===== src/rtl/spi_reg_ctrl_if.sv =====
// Bus between the byte-level spi slave / pin side and the register sequencer.
interface spi_reg_ctrl_if #(
  parameter int unsigned NREGS = 16
);
  logic                 ss;
  logic [7:0]           rx_byte;
  logic                 rx_done;
  logic [7:0]           tx_byte;
  logic [NREGS*8-1:0]   regs;
  logic                 wr_stb;
  logic [6:0]           wr_addr;
  logic                 busy;

  // Side that feeds ss and received bytes, and consumes the register outputs.
  modport master (
    output ss, rx_byte, rx_done,
    input  tx_byte, regs, wr_stb, wr_addr, busy
  );

  // The register sequencer.
  modport slave (
    input  ss, rx_byte, rx_done,
    output tx_byte, regs, wr_stb, wr_addr, busy
  );
endinterface


===== src/rtl/spi_reg_ctrl.sv =====
// Command sequencer: turns ss-framed byte streams from the spi slave into
// reads/writes of an NREGS x 8 register file. Byte 0 of a frame is
// {rw, addr[6:0]}; following bytes are data with auto-incrementing address.
// Address 0 is a read-only ID register.
module spi_reg_ctrl #(
  parameter int unsigned NREGS    = 16,
  parameter logic [7:0]  ID_VALUE = 8'hA5
) (
  input  logic          clk,
  input  logic          rst,
  spi_reg_ctrl_if.slave bus
);

  localparam int unsigned AW     = $clog2(NREGS);
  localparam logic [7:0]  NREGS8 = 8'(NREGS);

  typedef enum logic [1:0] {IDLE, CMD, DATA} state_t;

  state_t      state, nxt_state;
  logic        rw, nxt_rw;
  logic [6:0]  addr, nxt_addr;
  logic [7:0]  tx_byte, nxt_tx;
  logic        we;
  logic        wr_stb;
  logic [6:0]  wr_addr;
  logic        ss_meta, ss_s;
  logic        done_q, done_q2;
  logic        byte_ev;
  logic [7:0]  mem [1:NREGS-1];

  function automatic logic in_range(input logic [6:0] a);
    return ({1'b0, a} < NREGS8);
  endfunction

  function automatic logic [7:0] rd(input logic [6:0] a);
    if (a == 7'd0)
      return ID_VALUE;
    else if (in_range(a))
      return mem[a[AW-1:0]];
    else
      return 8'h00;
  endfunction

  // Two-flop ss synchronizer (idles high) and rx_done edge-detect flops.
  always_ff @(posedge clk or negedge rst) begin
    if (!rst) begin
      ss_meta <= 1'b1;
      ss_s    <= 1'b1;
      done_q  <= 1'b0;
      done_q2 <= 1'b0;
    end else begin
      ss_meta <= bus.ss;
      ss_s    <= ss_meta;
      done_q  <= bus.rx_done;
      done_q2 <= done_q;
    end
  end

  assign byte_ev = done_q & ~done_q2;

  // Sequencer state, command fields and outgoing byte.
  always_ff @(posedge clk or negedge rst) begin
    if (!rst) begin
      state   <= IDLE;
      rw      <= 1'b0;
      addr    <= '0;
      tx_byte <= ID_VALUE;
      wr_stb  <= 1'b0;
      wr_addr <= '0;
    end else begin
      state   <= nxt_state;
      rw      <= nxt_rw;
      addr    <= nxt_addr;
      tx_byte <= nxt_tx;
      wr_stb  <= we;
      if (we)
        wr_addr <= addr;
    end
  end

  // Next-state logic; the frame-close override sits after the case so a
  // byte arriving on the closing clock is still handled (write lands).
  always_comb begin
    nxt_state = state;
    nxt_rw    = rw;
    nxt_addr  = addr;
    nxt_tx    = tx_byte;
    we        = 1'b0;
    case (state)
      IDLE: begin
        nxt_tx = ID_VALUE;
        if (!ss_s)
          nxt_state = CMD;
      end
      CMD: begin
        if (byte_ev) begin
          nxt_rw    = bus.rx_byte[7];
          nxt_addr  = bus.rx_byte[6:0];
          nxt_state = DATA;
          if (bus.rx_byte[7]) begin
            nxt_tx   = rd(bus.rx_byte[6:0]);
            nxt_addr = bus.rx_byte[6:0] + 7'd1;
          end else begin
            nxt_tx = 8'h00;
          end
        end
      end
      DATA: begin
        if (byte_ev) begin
          nxt_addr = addr + 7'd1;
          if (rw) begin
            nxt_tx = rd(addr);
          end else begin
            nxt_tx = 8'h00;
            we     = (addr != 7'd0) && in_range(addr);
          end
        end
      end
      default: nxt_state = IDLE;
    endcase
    if (ss_s) begin
      nxt_state = IDLE;
      nxt_tx    = ID_VALUE;
    end
  end

  // Register file write port; entry 0 does not exist (ID is a constant).
  always_ff @(posedge clk or negedge rst) begin
    if (!rst) begin
      for (int unsigned i = 1; i < NREGS; i++)
        mem[i[AW-1:0]] <= '0;
    end else if (we) begin
      mem[addr[AW-1:0]] <= bus.rx_byte;
    end
  end

  // Flatten the register file onto the output bus, reg 0 tied to the ID.
  always_comb begin
    bus.regs      = '0;
    bus.regs[7:0] = ID_VALUE;
    for (int unsigned i = 1; i < NREGS; i++)
      bus.regs[8*i +: 8] = mem[i[AW-1:0]];
  end

  assign bus.tx_byte = tx_byte;
  assign bus.wr_stb  = wr_stb;
  assign bus.wr_addr = wr_addr;
  assign bus.busy    = (state != IDLE);

endmodule

===== src/flat_wrapper.sv =====
// flat-port wrapper written by rule: the top's interface ports become plain ports
module spi_reg_ctrl_flat 
#(
  parameter int unsigned NREGS    = 16,
  parameter logic [7:0]  ID_VALUE = 8'hA5
)
  (clk, rst, bus_ss, bus_rx_byte, bus_rx_done, bus_tx_byte, bus_regs, bus_wr_stb, bus_wr_addr, bus_busy);
  spi_reg_ctrl_if #(.NREGS(NREGS)) bus_i ();
  input  logic clk;
  input  logic rst;
  input wire logic [$bits(bus_i.ss)-1:0] bus_ss;
  input wire logic [$bits(bus_i.rx_byte)-1:0] bus_rx_byte;
  input wire logic [$bits(bus_i.rx_done)-1:0] bus_rx_done;
  output wire logic [$bits(bus_i.tx_byte)-1:0] bus_tx_byte;
  output wire logic [$bits(bus_i.regs)-1:0] bus_regs;
  output wire logic [$bits(bus_i.wr_stb)-1:0] bus_wr_stb;
  output wire logic [$bits(bus_i.wr_addr)-1:0] bus_wr_addr;
  output wire logic [$bits(bus_i.busy)-1:0] bus_busy;
  assign bus_i.ss = bus_ss;
  assign bus_i.rx_byte = bus_rx_byte;
  assign bus_i.rx_done = bus_rx_done;
  assign bus_tx_byte = bus_i.tx_byte;
  assign bus_regs = bus_i.regs;
  assign bus_wr_stb = bus_i.wr_stb;
  assign bus_wr_addr = bus_i.wr_addr;
  assign bus_busy = bus_i.busy;
  spi_reg_ctrl #(.NREGS(NREGS), .ID_VALUE(ID_VALUE)) u_core (.clk(clk), .rst(rst), .bus(bus_i));
endmodule

===== config.mk =====
export PLATFORM = asap7
export DESIGN_NAME = spi_reg_ctrl_flat
export DESIGN_NICKNAME = d
export VERILOG_FILES = /design/src/rtl/spi_reg_ctrl_if.sv /design/src/rtl/spi_reg_ctrl.sv /design/src/flat_wrapper.sv
export SDC_FILE = /design/constraint.sdc
export NUM_CORES = 1
export LEC_CHECK = 0
export BUFFER_PORTS_ARGS = -buffer_cell BUFx4_ASAP7_75t_R
export CORE_MARGIN = 1
export CORE_UTILIZATION = 63
export CORNER = TC
export DETAILED_ROUTE_END_ITERATION = 16
export GPL_ROUTABILITY_DRIVEN = 0
export GPL_TIMING_DRIVEN = 0
export PLACE_DENSITY = 0.87
export SYNTH_ARGS = -nofsm -noshare
export SYNTH_HDL_FRONTEND = slang
export SYNTH_SLANG_ARGS = --single-unit

===== constraint.sdc =====
# times in ps, capacitances in fF
create_clock -name clk -period 1000 [get_ports clk]
set_clock_uncertainty 5 [all_clocks]
set_input_delay 100 -clock clk [delete_from_list [all_inputs] [get_ports clk]]
set_output_delay 100 -clock clk [all_outputs]
set_load 2 [all_outputs]

* After elaboration in Yosys (flattened, before gate mapping)
Cells that the tools add are included.
** Operators by class
- Bitwise logic cells :: 4
- Order comparisons :: 5
- Reduce and logical (&&, ||, !) cells :: 13
- Mux-type cells :: 29
- Equality and inequality tests :: 7
- $add $sub $neg :: 2
** Operators by type and width (count)
- 120-bit bitwise mux :: 1
- 8-bit 2-to-1 mux :: 14
- 8-bit binary-select mux with 4-bit select :: 2
- 8-bit demux with 4-bit select :: 1
- 8-bit one-hot mux with 3 select lines :: 1
- 7-bit 2-to-1 mux :: 3
- 7-bit by 1-bit adder with 7-bit output, second input constant :: 2
- 7-bit logical NOT :: 2
- 7-bit by 5-bit < comparator with 1-bit output, second input constant :: 2
- 7-bit one-hot mux with 2 select lines :: 1
- 5-bit >= comparator, second input constant :: 2
- 4-bit NOT with 5-bit output :: 2
- 7-bit nonzero test :: 1
- 2-bit by 1-bit != test with 1-bit output, second input constant :: 3
- 3-bit by 1-bit != test with 1-bit output, second input constant :: 2
- 2-bit one-hot mux with 3 select lines :: 1
- 3-bit AND reduction :: 2
- 5-bit by 1-bit < comparator with 1-bit output, second input constant :: 1
- 2-bit 2-to-1 mux :: 2
- 2-bit AND reduction :: 2
- 2-bit nonzero test :: 2
- 4-bit nonzero test :: 1
- 1-bit 2-to-1 mux :: 3
- 2-bit by 1-bit equality test with 1-bit output, second input constant :: 1
- 5 further kinds :: 6
** Word-level totals
- Flip-flop bits (word level) :: 150
- Input port bits :: 12
- Logic and storage cells :: 85
- Output and inout bits :: 145

* Depth between registers and ports, before layout
Gate-level depths: netlist of run 1.
- Depth in word-level cells :: 10
- Mapped depth :: 11
- Mapped depth without buffers :: 6

* Worst setup path after synthesis of run 1
Ideal clock, no wire load.
- Path type :: register to register
- Start :: reg u_core.addr[3]
- End :: reg u_core.mem (netlist bit u_core.bus.regs[69])
- Setup time :: 18.8 ps
- Clock period less this slack :: 350.1 ps
- Buffers on the path :: 5
- Arrival :: 326.3 ps
- Required time :: 976.2 ps
- Setup slack :: 649.9 ps
- Cell stages (with the launch flop) :: 12
- Path through :: DFFASRHQNx1 > BUFx6f > AND4x1 > OR4x2 > OR2x2 > BUFx6f > BUFx12f > OR3x1 > BUFx6f > BUFx12f > NAND2x1 > OA21x2
** Between the ends
- Cells in the longest elaborated chain, start to end :: 6
- Elaborated cells between the ends (all ways) :: 13
- Those cells by class :: order compare (3); mux (6); bitwise (1); reduce/logical (3)
** RTL lines
- start, declared :: RTL line spi_reg_ctrl.sv:21 : logic [6:0] addr, nxt_addr;
- start signal, assigned :: RTL line spi_reg_ctrl.sv:73 : addr <= nxt_addr;
- 4-bit NOT with 5-bit output (implied by the code) :: RTL line spi_reg_ctrl.sv:133 : mem[addr[AW-1:0]] <= bus.rx_byte;
- 5-bit >= comparator (implied by the code) / 5-bit by 1-bit < comparator with 1-bit output (equally long branches) :: RTL line spi_reg_ctrl.sv:133
- 1-bit logical AND (implied by the code) :: RTL line spi_reg_ctrl.sv:133
- 8-bit 2-to-1 mux (implied by the code) :: RTL line spi_reg_ctrl.sv:133
- 8-bit demux with 4-bit select :: RTL line spi_reg_ctrl.sv:133
- 120-bit bitwise mux :: RTL line spi_reg_ctrl.sv:133
- end signal, assigned by index :: RTL line spi_reg_ctrl.sv:133
- end, declared :: RTL line spi_reg_ctrl.sv:29 : logic [7:0] mem [1:NREGS-1];
Several ways; a longest one is shown, not always the timed one.
A chain may end at the register's enable or synchronous reset.

* Worst setup path after layout of run 1
- Start :: reg u_core.addr[4]
- End :: reg u_core.mem (netlist bit u_core.bus.regs[77])
** Between the ends
- Cells in the longest elaborated chain, start to end :: 5
- Elaborated cells between the ends (all ways) :: 6
- Those cells by class :: order compare (1); mux (3); reduce/logical (2)
** RTL lines
- 7-bit by 5-bit < comparator with 1-bit output / 7-bit nonzero test (equally long branches) :: RTL line spi_reg_ctrl.sv:32, spi_reg_ctrl.sv:115
- 1-bit logical AND (*) :: RTL line spi_reg_ctrl.sv:115 : we = (addr != 7'd0) && in_range(addr);
- 1-bit 2-to-1 mux (*) :: RTL line spi_reg_ctrl.sv:111 : if (rw) begin
- 1-bit 2-to-1 mux (*) :: RTL line spi_reg_ctrl.sv:109 : if (byte_ev) begin
- 1-bit 2-to-1 mux (*) :: RTL line spi_reg_ctrl.sv:89 : case (state)
Mark *: on every way between the ends. The rest lies on a longest branch, timed or not.

==> results of run 1 <==
cell type report:
cell class              count  area (um2)
fillers                  1165       48.20
clock buffers              19       3.616
inverters                 161       7.042
well taps                 110       3.208
plain buffers             103       10.19
tie cells                 158       6.911
multi-input cells         684       68.07
clock inverters            13       2.449
flip-flops and latches    150       56.86
repair buffers            146       15.57
power groups by stage:
stage,Sequential (mW),Combinational [mW],Clock [mW]
final,0.125,0.164,0.166
after detailed placement,0.128,0.158,0
after CTS,0.125,0.159,0.165
after floorplan,0.126,0.120,0
after global placement,0.128,0.156,0
after global routing,0.126,0.166,0.170
path summary, 6_finish.rpt:
kind,endpoint,slack [ps],depth (start not counted)
min reg2reg,u_core.ss_s,43,1
min in group asynchronous,u_core.bus.regs[54],21,1
max reg2reg,u_core.bus.regs[77],613,10
min,u_core.ss_meta,15,1
max,u_core.bus.regs[77],613,10
max in group asynchronous,u_core.bus.regs[72],835,2
per-stage QoR:
stage	worst slack (ps)	cell area [um2]	cells	power, mW	hold slack [ps]
2_1_floorplan	649.9	149.1	1256	0.2466	41.63
3_3_place_gp	625.2	167.0	1510	0.2834	42.95
3_5_place_dp	624.1	167.9	1512	0.2856	44.20
4_1_cts	619.1	173.9	1544	0.4482	14.97
5_1_grt	606.1	173.9	1544	0.4618	11.89
6_report	613.3	173.9	1544	0.4553	15.10
critical path, stage by stage (launching register included):
cell and delay (ps):
DFFASRHQNx1 77, INVx1 21, OR5x2 67, OR2x2 32
BUFx6f 23, BUFx12f 22, OR3x1 32, BUFx6f 25
BUFx12f 21, NAND2x1 12, OA21x2 24
synthesized netlist by cell type, drive strengths merged (7+ instances only):
master | count | area, um2
OR2 | 7 | 0.6124
OR3 | 55 | 4.811
NAND2 | 209 | 18.28
AO221 | 14 | 2.041
NOR2 | 11 | 0.9623
INV | 161 | 7.042
DFFASRHQN | 150 | 56.86
OR4 | 9 | 0.9331
AND3 | 22 | 1.925
OA211 | 94 | 10.96
AO21 | 47 | 4.112
BUF | 103 | 10.19
OA21 | 144 | 14.70
AND2 | 27 | 2.362
state kept, by name, summed over array words and instances (netlist names), 2 cells and up:
name,flops
u_core.state,2
u_core.bus.regs,120
u_core.bus.tx_byte,8
u_core.addr,7
u_core.bus.wr_addr,7
layer usage:
| layer | up-vias | global-route usage, % |
|---|---|---|
| M1 | 4129 | - |
| M2 | 6465 | 39.22 |
| M7 | - | 0 |
| M4 | 212 | 7.711 |
| M6 | 0 | 0 |
| M3 | 1546 | 34.67 |
| M5 | 13 | 5.519 |
cell families (layout without fill, tap and decap cells):
logic type	Yosys count	count (layout)	share of synthesized area, %
simple gates	347	347	21.55
buf+inv	264	442	12.11
xor+xnor	7	7	0.7892
compound gates	329	329	25.42
fa+ha+maj	1	1	0.09224
flops	150	150	39.97
other cells	2	158	0.06149
==> results.ini, run 1 <==
[routing]
drcViolationCount = 0
wl_m4_um = 867
drtPass1Iterations = 5
drt_iter0_drc = 469
wl_per_cell_um = 2.778
num_vias = 12365
antenna_left = 0
top_layer = M6
via_per_inst = 8.008
wl_mm = 4.290
wl_m3_mm = 2.036
wl_m2_mm = 1.183

[global_route]
grt_pass1_wl_mm = 6.122
grt_pass1_vias = 10585
grt_max_degree = 60
overflow = 0
grt_usage_pct = 17.62

[clocking]
clk_latency_ps = 89
ctsHoldBuffers = 0
htree_levels = 4
cts_max_path_buffers = 2
cts.sinks = 150
cts_tree = done
post-cts-setup-buffers = 0
numCtsBuffers = 17
clk_pin_slew_worst_paths_ps = 18
cts-resized-gates = 0
cts_root_buffer = BUFx4

[finish]
synthToLayoutAreaGrowth_pct = 22.26
mostFrequentLayoutCells = NAND2x1, INVx1, TIEHIx1
nets = 1433
antenna_cells = 0
drive_above_1_share_pct = 39.61
final_common_cell = NAND2x1
finish.utilization_pct = 78.30

[yosys]
synth_cell_types = 36
synth_seq_cells = 150
syn_area_um2 = 142.3
async_reset_ff_share_pct = 100.0
synth_warnings = 1
syn_inst = 1100
avgSynthCellArea_um2 = 0.1293
yosysSeqAreaShare_pct = 39.97
synth_ff_type = DFFASRHQNx1

[power]
power.clock.fraction_pct = 36.6
switching_share_pct = 40.52
p_sw_mw = 0.1845
seq_power_share_pct = 27.5
intPower_mw = 0.2706
power.density_nw_per_um2 = 2618
combinationalPowerShare_pct = 35.9
irDropWorstVdd_mv = 1.339
p_leak_nw = 159.9

[job]
cap_violations = 0

[die]
die_y_um = 17.03
rows = 55
io_pins = 157
fp.dieW_um = 17.03
die_area_um2 = 289.9
initial_core_util_pct = 64.04
coreArea_um2 = 222.1

[critical_path]
crit_type = flop to flop
startpoint = u_core.addr[4]
required_ps = 1063
arrival_ps = 450
regToRegStartpoint = u_core.addr[4]
cp-start-kind = flop
end_kind = flop
crit_path_max_fanout = 10

[sta]
rsz0062_at_grt = false
finalSetupTns_ps = 0
max_freq_mhz = 2586
fin_crit_sh_pct = 38.67
hold_viol = 0
worstMarginPinSlew_ps = 138.0
slew_headroom_pct = 56.87
setup_viol_count_final = 0
finalCriticalPeriod_ps = 386.7
maxSlewViolCount = 0

[run_status]
status = complete, no violations

[worst_hold_path]
min_from = bus_ss
hp-class = primary input to flop

[placement]
io_buffers = 144
hpwl_mm = 3.166

Power figures use the tool's default switching activity.
==> run 2: changes to the inputs <==
--- a/config.mk
+++ b/config.mk
@@ -5,14 +5,15 @@
 export SDC_FILE = /design/constraint.sdc
 export NUM_CORES = 1
 export LEC_CHECK = 0
+export ABC_AREA = 1
 export BUFFER_PORTS_ARGS = -buffer_cell BUFx4_ASAP7_75t_R
 export CORE_MARGIN = 1
-export CORE_UTILIZATION = 63
+export CORE_UTILIZATION = 54
 export CORNER = TC
 export DETAILED_ROUTE_END_ITERATION = 16
 export GPL_ROUTABILITY_DRIVEN = 0
 export GPL_TIMING_DRIVEN = 0
-export PLACE_DENSITY = 0.87
+export PLACE_DENSITY = 0.79
 export SYNTH_ARGS = -nofsm -noshare
 export SYNTH_HDL_FRONTEND = slang
 export SYNTH_SLANG_ARGS = --single-unit
==> constraint.sdc (replaced) <==
# times in ps, capacitances in fF
create_clock -name clk -period 350 [get_ports clk]
set_clock_uncertainty 5 [all_clocks]
set_input_delay 35 -clock clk [delete_from_list [all_inputs] [get_ports clk]]
set_output_delay 35 -clock clk [all_outputs]
set_load 2 [all_outputs]
==> results.ini, run 2 <==
[yosys]
synth_compound_area_share_pct = 29.98  ; was 25.42%
synth_cell_types = 34  ; was 36
synth_top_area_cell = DFFASRHQNx1  ; unchanged
ys_top_cells_by_count = NOR2x1, OAI21x1, INVx1  ; was NAND2x1, INVx1, DFFASRHQNx1
yosys.area_share.simple_pct = 22.82  ; was 21.55%
synthAdderAreaFrac_pct = 0.08406  ; was 0.09224%
yosysSeqAreaShare_pct = 36.42  ; was 39.97%
async_reset_ff_share_pct = 100.0  ; unchanged
synth_comb_area_leader = compound AO/OA/AOI/OAI gates  ; unchanged
syn_inst = 1232  ; was 1,100
syn_area_um2 = 156.1  ; was 142.3 um2
synth_warnings = 1  ; unchanged
synth_top_cell_area_share_pct = 36.42  ; was 39.97%
synth_most_common_cell = NOR2x1  ; was NAND2x1
avgSynthCellArea_um2 = 0.1267  ; was 0.1293 um2
synth_seq_cells = 150  ; unchanged
synth-xor-area-share_pct = 0.2055  ; was 0.7892%
synth_ff_type = DFFASRHQNx1  ; unchanged
synth.area.top_cells = DFFASRHQNx1, OAI21x1, NOR2x1  ; was DFFASRHQNx1, NAND2x1, OA21x2

[die]
fp.dieW_um = 19.00  ; was 17.03 um
rows = 62  ; was 55
die_area_um2 = 361.1  ; was 289.9 um2
io_pins = 157  ; unchanged
die_y_um = 19.00  ; was 17.03 um
coreArea_um2 = 283.8  ; was 222.1 um2
initial_core_util_pct = 55.00  ; was 64.04%

[global_route]
m2_usage_pct = 35.24  ; was 39.22%
use_m3_pct = 31.23  ; was 34.67%
m4_usage_pct = 5.597  ; was 7.711%
grt_pass1_vias = 11363  ; was 10.59k
busiest_layer = M2  ; unchanged
overflow = 0  ; unchanged
grt_usage_pct = 15.37  ; was 17.62%
grt_max_degree = 56  ; was 60
grt_pass1_wl_mm = 6.703  ; was 6.122 mm

[sta]
worstMarginPinSlew_ps = 199.3  ; was 138.0 ps
finalCriticalPeriod_ps = 344.4  ; was 386.7 ps
finalSetupTns_ps = 0  ; unchanged
setup_viol_count_final = 0  ; unchanged
rsz0062_at_grt = true  ; was false
maxSlewViolCount = 0  ; unchanged
fin_crit_sh_pct = 98.41  ; was 38.67%
slew_headroom_pct = 37.73  ; was 56.87%
max_freq_mhz = 2903  ; was 2586 MHz
hold_viol = 0  ; unchanged

[routing]
via_per_inst = 7.499  ; was 8.008
drtPass1Iterations = 4  ; was 5
drcViolationCount = 0  ; unchanged
num_vias = 12944  ; was 12.37k
wl_per_cell_um = 2.648  ; was 2.778 um
wl_m4_um = 747  ; was 867 um
antenna_left = 0  ; unchanged
wl_m2_mm = 1.472  ; was 1.183 mm
drt_iter0_drc = 266  ; was 469
wl_m3_mm = 2.231  ; was 2.036 mm
wl_mm = 4.570  ; was 4.290 mm

[critical_path]
crit_type = flop to flop  ; unchanged
crit_path_max_fanout = 10  ; unchanged
end_kind = flop  ; unchanged
cp-start-kind = flop  ; unchanged
r2r_cells = 10  ; unchanged
arrival_ps = 407  ; was 450 ps
required_ps = 412  ; was 1063 ps

[worst_hold_path]
hold_depth = 5  ; was 1
hp-class = primary input to flop  ; unchanged

[finish]
final_common_cell = NOR2x1  ; was NAND2x1
synthToLayoutAreaGrowth_pct = 22.67  ; was 22.26%
nets = 1601  ; was 1,433
mostFrequentLayoutCells = NOR2x1, OAI21x1, INVx1  ; was NAND2x1, INVx1, TIEHIx1
nFillCells = 1584  ; was 1,165
fin_area_um2 = 191.5  ; was 173.9 um2
drive_above_1_share_pct = 22.47  ; was 39.61%
antenna_cells = 0  ; unchanged
largest_register_ffs = 120  ; unchanged

[placement]
hpwl_mm = 3.387  ; was 3.166 mm
io_buffers = 145  ; was 144
dpl_cell_area_um2 = 182.2  ; was 167.9 um2

[clocking]
cts_tree = done  ; unchanged
htree_levels = 4  ; unchanged
cts.sinks = 150  ; unchanged
cts_max_path_buffers = 2  ; unchanged
clk_pin_slew_worst_paths_ps = 18  ; about the same
numCtsBuffers = 17  ; unchanged
clk_latency_ps = 91  ; was 89 ps
cts_root_buffer = BUFx4  ; unchanged

[power]
p_leak_nw = 162.7  ; was 159.9 nW
irDropWorstVdd_mv = 4.238  ; was 1.339 mV
power.density_nw_per_um2 = 7695  ; was 2618 nW/um2

[run_status]
status = complete, no violations  ; unchanged

[job]
cap_violations = 0  ; unchanged

-- run 2: cell count changes after synthesis, moves of 8 or more --
cell	change
AOI21x1	+107
AO21x1	+33
OR3x1	-18
AND3x1	-16
OA211x2	-93
NAND2x2	+8
AOI22x1	+16
OA21x2	-135
AO221x1	-14
OAI21x1	+188
NAND2x1	-95
AND2x2	-15
NOR2x1	+194
-- run 2: logic make-up (layout without fill, tap and decap cells) --
group | Yosys count | in the layout
AO/OA/AOI/OAI | 417 | 417
AND/OR/NAND/NOR | 395 | 395
buffers and inverters | 265 | 479
flip-flops | 150 | 150
other | 2 | 158
XOR/XNOR | 2 | 2
adder cells (fa/ha/maj) | 1 | 1
-- run 2: path summary, 6_finish.rpt --
kind	from	endpoint	slack, ps
worst max-delay path	u_core.addr[1]	u_core.bus.tx_byte[3]	6
worst min-delay path	bus_rx_byte[5]	u_core.addr[5]	7
worst max register to register	u_core.addr[1]	u_core.bus.tx_byte[3]	6
worst min register to register	u_core.ss_meta	u_core.ss_s	43
max in group asynchronous	rst	u_core.ss_s	193
min in group asynchronous	rst	u_core.rw	16
-- run 2: metrics by stage --
stage	std cells	total power, mW	utilization, %	hold slack [ps]	setup WS, ps
finish	1726	1.474	67.46	6.713	5.554
global route	1726	1.507	67.46	2.973	-4.752
CTS	1713	1.457	66.99	4.482	0.01449
detailed placement	1659	0.9718	64.20	42.56	-27.35
global placement	1657	0.9665	63.89	42.65	-27.16
floorplan	1388	0.8600	-	3.332	12.46
-- run 2: area by class of cell --
| cell class | count | area, um2 | share of cell area, % |
|---|---|---|---|
| Clock inverter | 14 | 2.639 | 1.378 |
| Clock buffer | 18 | 3.572 | 1.865 |
| Multi-Input combinational cell | 815 | 82.93 | 43.31 |
| Inverter | 168 | 7.494 | 3.914 |
| Sequential cell | 150 | 56.86 | 29.69 |
| Buffer | 97 | 8.981 | 4.690 |
| Timing Repair Buffer | 182 | 18.49 | 9.654 |
| Tie cell | 158 | 6.911 | 3.609 |
| Tap cell | 124 | 3.616 | 1.888 |
-- run 2: routing by layer --
metal	share of wire, %	up-vias
M1	-	4493
M3	49	1269
M5	2.6	0
M7	0	-
M2	32	7044
M4	16	138
M6	0	0
-- run 2: power by group --
part	total (mW)	internal [mW]	leakage (nW)	switching [mW]
clock network	0.485	0.241	7.42	0.245
registers	0.438	0.424	28.5	0.0141
logic	0.550	0.173	127	0.377
-- run 2: repair_timing --
| item | CTS | global route |
|---|---|---|
| gates resized for setup | 3 | 8 |
| hold endpoints to repair | 51 | 0 |
| endpoints found under the setup margin | 110 | 73 |
| cloned | 0 | 1 |
| pin swaps | 2 | 2 |
| hold buffers | 20 | 0 |
| setup buffers | 2 | 12 |
-- run 2: critical path, stage by stage (launching register included) --
cell	delay, ps
DFFASRHQNx1	55
BUFx3	26
INVx1	33
NOR2x1	43
BUFx3	48
AOI22x1	16
AOI21x1	22
NOR2x1	20
AOI21x1	16
NOR2x1	19
OAI21x1	14
==> run 3: changes to the inputs <==
--- a/config.mk
+++ b/config.mk
@@ -6,14 +6,14 @@
 export NUM_CORES = 1
 export LEC_CHECK = 0
 export ABC_AREA = 1
-export BUFFER_PORTS_ARGS = -buffer_cell BUFx4_ASAP7_75t_R
 export CORE_MARGIN = 1
-export CORE_UTILIZATION = 54
+export CORE_UTILIZATION = 58
 export CORNER = TC
 export DETAILED_ROUTE_END_ITERATION = 16
+export DONT_BUFFER_PORTS = 1
 export GPL_ROUTABILITY_DRIVEN = 0
 export GPL_TIMING_DRIVEN = 0
-export PLACE_DENSITY = 0.79
+export PLACE_DENSITY = 0.78
 export SYNTH_ARGS = -nofsm -noshare
 export SYNTH_HDL_FRONTEND = slang
 export SYNTH_SLANG_ARGS = --single-unit
==> results.ini, run 3 (synthesis gave the netlist of run 2 again) <==
[die]
initial_core_util_pct = 58.89  ; was 55.00%
rows = 60  ; was 62
die_area_um2 = 338.7  ; was 361.1 um2
io_pins = 157  ; unchanged
coreArea_um2 = 265.1  ; was 283.8 um2
die_y_um = 18.41  ; was 19.00 um
fp.dieW_um = 18.41  ; was 19.00 um

[critical_path]
crit_type = flop to flop  ; unchanged
slowest_delay_ps = 55  ; about the same
arrival_ps = 415  ; was 407 ps
crit_chain = BUFx2 > AND2x2 > INVx2 > NOR2x2 > NOR2x2 > NAND2x2 > OR3x1 > BUFx3 > INVx2 > NAND2x1 > OAI21x1  ; was BUFx3 > INVx1 > NOR2x1 > BUFx3 > AOI22x1 > AOI21x1 > NOR2x1 > AOI21x1 > NOR2x1 > OAI21x1
crit_slowest_cell = DFFASRHQNx1  ; unchanged
crit_path_max_fanout = 8  ; was 10
end_kind = flop  ; unchanged
required_ps = 410  ; was 412 ps
cp-start-kind = flop  ; unchanged

[routing]
drtPass1Iterations = 4  ; unchanged
via_per_inst = 7.924  ; was 7.499
wl_mm = 4.485  ; was 4.570 mm
drcViolationCount = 0  ; unchanged
drt_iter0_drc = 317  ; was 266
wl_per_cell_um = 2.837  ; was 2.648 um
num_vias = 12528  ; was 12.94k
antenna_left = 0  ; unchanged

[finish]
drive_above_1_share_pct = 15.06  ; was 22.47%
register_area_um2 = 56.86  ; unchanged
nFillCells = 1503  ; was 1,584
largest_register_ffs = 120  ; unchanged
synthToLayoutAreaGrowth_pct = 12.60  ; was 22.67%
final_common_cell = NOR2x1  ; unchanged
multi_input_area_um2 = 82.99  ; was 82.93 um2
nets = 1461  ; was 1,601
antenna_cells = 0  ; unchanged
fin_area_um2 = 175.8  ; was 191.5 um2
mostFrequentLayoutCells = NOR2x1, OAI21x1, INVx1  ; unchanged

[sta]
slew_headroom_pct = 41.34  ; was 37.73%
finalCriticalPeriod_ps = 354.3  ; was 344.4 ps
max_freq_mhz = 2822  ; was 2903 MHz
worstMarginPinSlew_ps = 187.7  ; was 199.3 ps
rsz0062_at_grt = true  ; unchanged
worst_slack_ps = -4.307  ; was 5.554 ps
hold_viol = 0  ; unchanged
fin_crit_sh_pct = 101.2  ; was 98.41%
maxSlewViolCount = 0  ; unchanged
setup_viol_count_final = 25  ; was 0

[run_status]
violations = setup timing
status = complete, but fails checks  ; was complete, no violations

[clocking]
cts_root_buffer = BUFx4  ; unchanged
clk_latency_ps = 87  ; was 91 ps
cts_tree = done  ; unchanged
cts_max_path_buffers = 2  ; unchanged
clk_pin_slew_worst_paths_ps = 17  ; was 18 ps
cts.sinks = 150  ; unchanged
htree_levels = 4  ; unchanged
numCtsBuffers = 17  ; unchanged

[worst_hold_path]
hp-class = primary input to flop  ; unchanged

[global_route]
grt_pass1_vias = 10717  ; was 11.36k
overflow = 0  ; unchanged
grt_usage_pct = 15.71  ; was 15.37%
grt_max_degree = 110  ; was 56
grt_pass1_wl_mm = 6.500  ; was 6.703 mm

[job]
cap_violations = 0  ; unchanged

[power]
irDropWorstVdd_mv = 6.646  ; was 4.238 mV
total_power_mw = 1.426  ; was 1.474 mW
power.density_nw_per_um2 = 8115  ; was 7695 nW/um2
p_leak_nw = 132.3  ; was 162.7 nW

[placement]
hpwl_mm = 3.255  ; was 3.387 mm
dpl_cell_area_um2 = 166.4  ; was 182.2 um2
io_buffers = 0  ; was 145

-- run 3: final cells by class --
cell class,count,area share [%]
multi-input combinational,815,47.21
sequential,150,32.35
buffer,96,5.110
inverter,168,4.255
tie,158,3.932
timing repair buffer,43,2.181
clock buffer,19,2.057
tap,120,1.991
clock inverter,12,0.9124
-- run 3: worst paths after layout --
path                                start                    end  slack, ps  depth (start not counted)
min reg2reg                u_core.ss_meta            u_core.ss_s         43                          1
max reg2reg                u_core.addr[1]    u_core.bus.regs[85]         -4                         11
max                        u_core.addr[1]    u_core.bus.regs[85]         -4                         11
min in group asynchronous             rst    u_core.bus.regs[69]         12                          5
min                        bus_rx_byte[5]         u_core.addr[5]          5                          5
max in group asynchronous             rst  u_core.bus.tx_byte[0]        171                          6
-- run 3: routing by layer --
metal	wire, um	vias to the layer above	global-route usage, %
M1	-	4212	-
M2	1406	6808	36.25
M3	2147	1332	31.35
M4	761	174	5.861
M5	168	2	3.748
M6	1	0	0.1086
M7	0	-	0
-- run 3: where the power goes --
group          total, mW  internal (mW)  switching [mW]
Combinational      0.528          0.155           0.373
Sequential         0.439          0.424          0.0141
Clock              0.460          0.232           0.228
Total               1.43          0.811           0.615
-- run 3: per-stage QoR --
step           worst slack [ps]  setup TNS, ps  hold WS [ps]  std cells  utilization (%)
3_5_place_dp             -23.99          -1774         15.26       1508            62.79
6_report                 -4.307         -58.90         5.408       1581            66.31
2_1_floorplan             12.46              0         3.332       1388                -
3_3_place_gp             -23.93          -1684         15.83       1508            62.79
4_1_cts                  0.7375              0         4.234       1569            65.66
5_1_grt                  -9.443         -163.6         3.131       1581            66.31
-- run 3: worst max-delay path: cells and delay by family, from the launching register on --
family                 cells  cell delay (ps)
flip-flops                 1               55
AND/OR/NAND/NOR            6              150
buffers and inverters      4               93
AO/OA/AOI/OAI              1               23
-- run 3: timing repair --
item / CTS / global route
hold buffers: 29 / 1
hold endpoints to repair: 182 / 35
setup buffers: 1 / 11
pin swaps: 0 / 2
endpoints found under the setup margin: 103 / 84
